[src/rtl/alarm_ctrl.sv]
// alarm_ctrl: alarm time compare with edit keys, bounded ringing, snooze and stop
module alarm_ctrl #(
    parameter int ALARM_H_INIT = 7,
    parameter int ALARM_M_INIT = 0,
    parameter int RING_SEC     = 60,
    parameter int SNOOZE_SEC   = 300
) (
    input  logic       clk,
    input  logic       rst,
    input  logic       tick_1hz,
    input  logic [4:0] hour,
    input  logic [5:0] minute,
    input  logic [5:0] second,
    input  logic       en,
    input  logic       set_mode,
    input  logic       key_hr,
    input  logic       key_min,
    input  logic       key_stop,
    input  logic       key_snooze,
    output logic [4:0] alarm_hour,
    output logic [5:0] alarm_min,
    output logic [1:0] state,
    output logic       ringing,
    output logic       buzz
);
    localparam int RW = RING_SEC > 1 ? $clog2(RING_SEC) : 1;
    localparam int SW = SNOOZE_SEC > 1 ? $clog2(SNOOZE_SEC) : 1;
    typedef enum logic [1:0] {IDLE = 2'd0, RING = 2'd1, SNOOZE = 2'd2} state_t;
    state_t        r_state;
    logic [4:0]    r_alarm_h;
    logic [5:0]    r_alarm_m;
    logic          r_ringing;
    logic          r_buzz;
    logic          r_match_q;
    logic [3:0]    r_key_q;
    logic [RW-1:0] r_ring_cnt;
    logic [SW-1:0] r_snz_cnt;
    logic [3:0]    w_edge;
    logic          w_match;
    logic          w_trig;
    logic          w_ring_tick;
    logic          w_snz_tick;
    logic          w_to_idle;
    logic          w_to_ring;
    // w_edge bits: {stop, snooze, min, hr}
    assign w_edge      = {key_stop, key_snooze, key_min, key_hr} & ~r_key_q;
    assign w_match     = (hour == r_alarm_h) && (minute == r_alarm_m) && (second == 6'd0);
    assign w_trig      = w_match && !r_match_q;
    assign w_ring_tick = (r_state == RING) && tick_1hz;
    assign w_snz_tick  = (r_state == SNOOZE) && tick_1hz;
    // a snooze edge outranks the timeout tick, so the expiring tick only idles without it
    assign w_to_idle   = !en || set_mode || w_edge[3] ||
                         (w_ring_tick && !w_edge[2] && r_ring_cnt == RW'(RING_SEC - 1));
    assign w_to_ring   = ((r_state == IDLE) && w_trig) ||
                         (w_snz_tick && r_snz_cnt == SW'(SNOOZE_SEC - 1));
    always_ff @(posedge clk) begin
        if (rst) begin
            r_state    <= IDLE;
            r_alarm_h  <= 5'(ALARM_H_INIT);
            r_alarm_m  <= 6'(ALARM_M_INIT);
            r_ringing  <= 1'b0;
            r_buzz     <= 1'b0;
            r_match_q  <= 1'b1;
            r_key_q    <= 4'hf;
            r_ring_cnt <= '0;
            r_snz_cnt  <= '0;
        end else begin
            r_key_q   <= {key_stop, key_snooze, key_min, key_hr};
            r_match_q <= w_match;
            if (set_mode && w_edge[0])
                r_alarm_h <= (r_alarm_h == 5'd23) ? 5'd0 : r_alarm_h + 5'd1;
            if (set_mode && w_edge[1])
                r_alarm_m <= (r_alarm_m == 6'd59) ? 6'd0 : r_alarm_m + 6'd1;
            if (w_to_idle) begin
                r_state    <= IDLE;
                r_ringing  <= 1'b0;
                r_buzz     <= 1'b0;
                r_ring_cnt <= '0;
                r_snz_cnt  <= '0;
            end else if (r_state == RING && w_edge[2]) begin
                r_state   <= SNOOZE;
                r_ringing <= 1'b0;
                r_buzz    <= 1'b0;
                r_snz_cnt <= '0;
            end else if (w_to_ring) begin
                r_state    <= RING;
                r_ringing  <= 1'b1;
                r_buzz     <= 1'b1;
                r_ring_cnt <= '0;
                r_snz_cnt  <= '0;
            end else if (w_ring_tick) begin
                r_ring_cnt <= r_ring_cnt + RW'(1);
                r_buzz     <= !r_buzz;
            end else if (w_snz_tick) begin
                r_snz_cnt <= r_snz_cnt + SW'(1);
            end
        end
    end
    assign alarm_hour = r_alarm_h;
    assign alarm_min  = r_alarm_m;
    assign state      = r_state;
    assign ringing    = r_ringing;
    assign buzz       = r_buzz;
endmodule

[config.mk]
export PLATFORM = ihp-sg13g2
export DESIGN_NAME = alarm_ctrl
export DESIGN_NICKNAME = d
export VERILOG_FILES = /design/src/rtl/alarm_ctrl.sv
export SDC_FILE = /design/constraint.sdc
export NUM_CORES = 1
export LEC_CHECK = 0
export BUFFER_PORTS_ARGS = -buffer_cell sg13g2_buf_2
export CORE_AREA = 30 30 114 117
export DETAILED_ROUTE_END_ITERATION = 8
export DIE_AREA = 0 0 144 147
export GPL_ROUTABILITY_DRIVEN = 0
export PLACE_DENSITY = 0.81
export SKIP_LAST_GASP = 1
export SYNTH_ARGS = -nofsm -noshare
export SYNTH_HDL_FRONTEND = slang
export SYNTH_SLANG_ARGS = --single-unit
[constraint.sdc]
create_clock -name clk -period 1.99 [get_ports clk]
set_clock_uncertainty 0.05 [all_clocks]
set_input_delay 0.199 -clock clk [delete_from_list [all_inputs] [get_ports clk]]
set_output_delay 0.199 -clock clk [all_outputs]
set_load 0.1 [all_outputs]
==> qor.yml <==
yosys:
  syn_area_um2: 3430
  synth_comb_area_leader: "simple AND/OR/NAND/NOR gates"
  synth.avg_cell_area_um2: 16.0
  yosys_warnings: 1
  synthSimpleGateAreaFrac: 0.284
  yosysSeqAreaShare: 0.485
  synth-xor-area-share: 0.0846
  synthMuxAreaShare: 0
  yosys.area.top_type: "dfrbpq_1"
  synth_compound_area_frac: 0.0972
  yosys_register_bits: 34
  ys_top_cells_by_area: "dfrbpq_1, nor3_1, xor2_1, o21ai_1, xnor2_1"
  postSynthCellCount: 215
  synth.distinct_cells: 29
  synth_top_area_share: 0.485
cells_and_area:
  diodes: 0
  final_common_cell: "buf_2"
  design_area_um2: 4200
  fill_cells: 383
  fin_nets: 327
  most-common-layout-cells: "buf_2, dfrbpq_1, tiehi, inv_1, nor3_1"
  drive_gt1_frac: 0.170
  seq_area_um2: 1670
  postLayoutCoreUtil: 0.604
  post_layout_nonfiller_instances: 305
  syn_to_final_growth_pct: 22.3
  multi_input_area_um2: 1600
setup_path:
  path_cells: "xor2_1 -> nor4_2 -> nand4_1 -> o21ai_1 -> buf_2 -> nor3_1"
  critPathMaxStageDelay_ps: 420
  slowest_stage: "o21ai_1"
  worst-setup-path-type: "flop to flop"
  critPathRequiredTime_ps: 2050
  cp.arrival_ps: 1680
  end_kind: "flop"
  start_kind: "flop"
  critical_path.max_fanout: 8
global_routing:
  grt_usage: 0.0440
  antenna_found_initial: 0
  grt_first_pass_wirelength_mm: 10.5
  grt_max_degree: 9
  overflow: 0
  grt_pass1_vias: 1701
power_and_ir_drop:
  clock_power_share: 0.257
  seq_power_share: 0.690
  p_per_area_nw_per_um2: 318
  p_sw_frac: 0.161
  comb_power_share: 0.053
  cellLeakagePower_nw: 187
  ir_worst_vdd_uv: 2720
  switching_power_w: 0.000215
  totalPowerFinal_w: 0.00134
  internal_power_w: 0.00112
timing:
  slew_headroom: 0.830
  worstMarginPinSlew_ps: 427
  finalSetupViolCount: 0
  fin_tns_setup_ps: 0
  layout_min_cycle_time_ps: 1620
  rsz0062_at_grt: "no"
  drv_fanout: 0
  final_hold_viol_count: 0
  fin_crit_sh: 0.816
  timing.fmax_mhz: 616
  maxSlewViolCount: 0
detailed_routing:
  routed-wl-metal3_mm: 2.86
  wl_metal4_um: 91
  drt-metal2-wl_mm: 3.72
  viasPerCell: 5.42
  drc: 0
  wl_mm: 6.67
  drtPass1Iterations: 4
  ant_nets: 0
  vias: 1653
  drt_iter0_drc: 92
  wl_per_cell_um: 21.9
clocking:
  clockRootBuffer: "buf_4"
  cts.sinks: 34
  cts_max_level: 3
  cts_hold_buf: 0
  post_cts_resized: 0
  cts-buffers-inserted: 9
  clk_latency_ps: 230
  clkTransAtPathRegs_ps: 40
  cts_tree: "done"
  cts_buffer_depth: 2
  postCtsSetupBuffers: 0
placement:
  post_dp_cell_area_um2: 4040
  placed_cells: 290
  dpl.hpwl_mm: 5.42
  port_buffers: 40
die:
  start_util: 0.494
  die_w_um: 144
  chipHeight_um: 147
  taps: 0
  core_area_um2: 6950
  dieArea_um2: 21200
  io_pins: 41
  rows: 22
run_status:
  status: "completed"
hold_path:
  hold_path_class: "input pin to flop"
run:
  cap_violations: 0
## power by group through the flow
stage / logic, W / registers (W) / clock network, W
2_1_floorplan: 0.0000302 / 0.000943 / 0
3_3_place_gp: 0.0000687 / 0.000932 / 0
3_5_place_dp: 0.0000703 / 0.000932 / 0
4_1_cts: 0.0000705 / 0.000921 / 0.000354
5_1_grt: 0.0000783 / 0.000921 / 0.000383
6_report: 0.0000712 / 0.000921 / 0.000343
## registers in the layout, indices dropped and copies added (netlist names)
register    cells
buzz            1
r_snz_cnt       9
r_match_q       1
r_key_q         4
alarm_min       6
alarm_hour      5
state           1
r_ring_cnt      6
ringing         1
## final timing paths
kind	cells past startpoint	start	endpoint	slack, ps
min reg2reg	2	r_ring_cnt[0]	r_ring_cnt[0]	280
min	2	key_hr	r_key_q[0]	100
max	6	alarm_min[4]	r_snz_cnt[8]	370
max reg2reg	6	alarm_min[4]	r_snz_cnt[8]	370
## routing by layer
layer	part of all wire	up-vias	GRT usage
Metal3	0.43	24	0.0678
Metal5	0	-	0
Metal1	-	916	-
Metal2	0.56	713	0.114
Metal4	0.014	0	0
## synthesized netlist by cell type
| library cell | number |
|---|---|
| dfrbpq_1 | 34 |
| nor3_1 | 22 |
| inv_1 | 17 |
| o21ai_1 | 16 |
| nor2_1 | 12 |
| xor2_1 | 12 |
| nand3_1 | 11 |
| a21oi_1 | 10 |
| nor2b_1 | 9 |
| nand2_1 | 8 |
| xnor2_1 | 8 |
| and2_1 | 7 |
| buf_1 | 6 |
| nor4_1 | 6 |
| nand3b_1 | 5 |
| or2_1 | 5 |
| a22oi_1 | 4 |
| nand2b_1 | 4 |
| nand4_1 | 4 |
| a21o_1 | 2 |
| a221oi_1 | 2 |
| and3_1 | 2 |
| and4_1 | 2 |
| or3_1 | 2 |
| buf_8 | 1 |
| nor3_2 | 1 |
| nor4_2 | 1 |
| or4_1 | 1 |
| tiehi | 1 |
## worst max-delay path, delay by kind of cell, from the launching register on
kind                      cells  cell delay, ps
xor gates and xnor gates      1             130
DFF                           1             230
and+or+nand+nor               3             460
buffers and inverters         1             220
AOI/OAI and AO/OA             1             420
## kinds of logic (layout without fill, tap and decap cells)
logic type,Yosys count,in the layout
AOI/OAI and AO/OA,34,34
xor gates and xnor gates,20,20
buffers and inverters,24,81
DFF,34,34
other,1,34
and+or+nand+nor,102,102
## area by class of cell
class	count	area share
sequential	34	0.397
clock buffer	9	0.0311
timing repair buffer	49	0.102
clock inverter	6	0.00778
inverter	17	0.0220
multi-input combinational	156	0.381
tie	34	0.0588
## stage by stage
stage	hold WS (ps)	worst slack, ps
5_1_grt	81.8	271
3_3_place_gp	265	436
3_5_place_dp	270	383
6_report	101	366
4_1_cts	93.7	392
2_1_floorplan	246	311
Power figures use the tool's default switching activity.
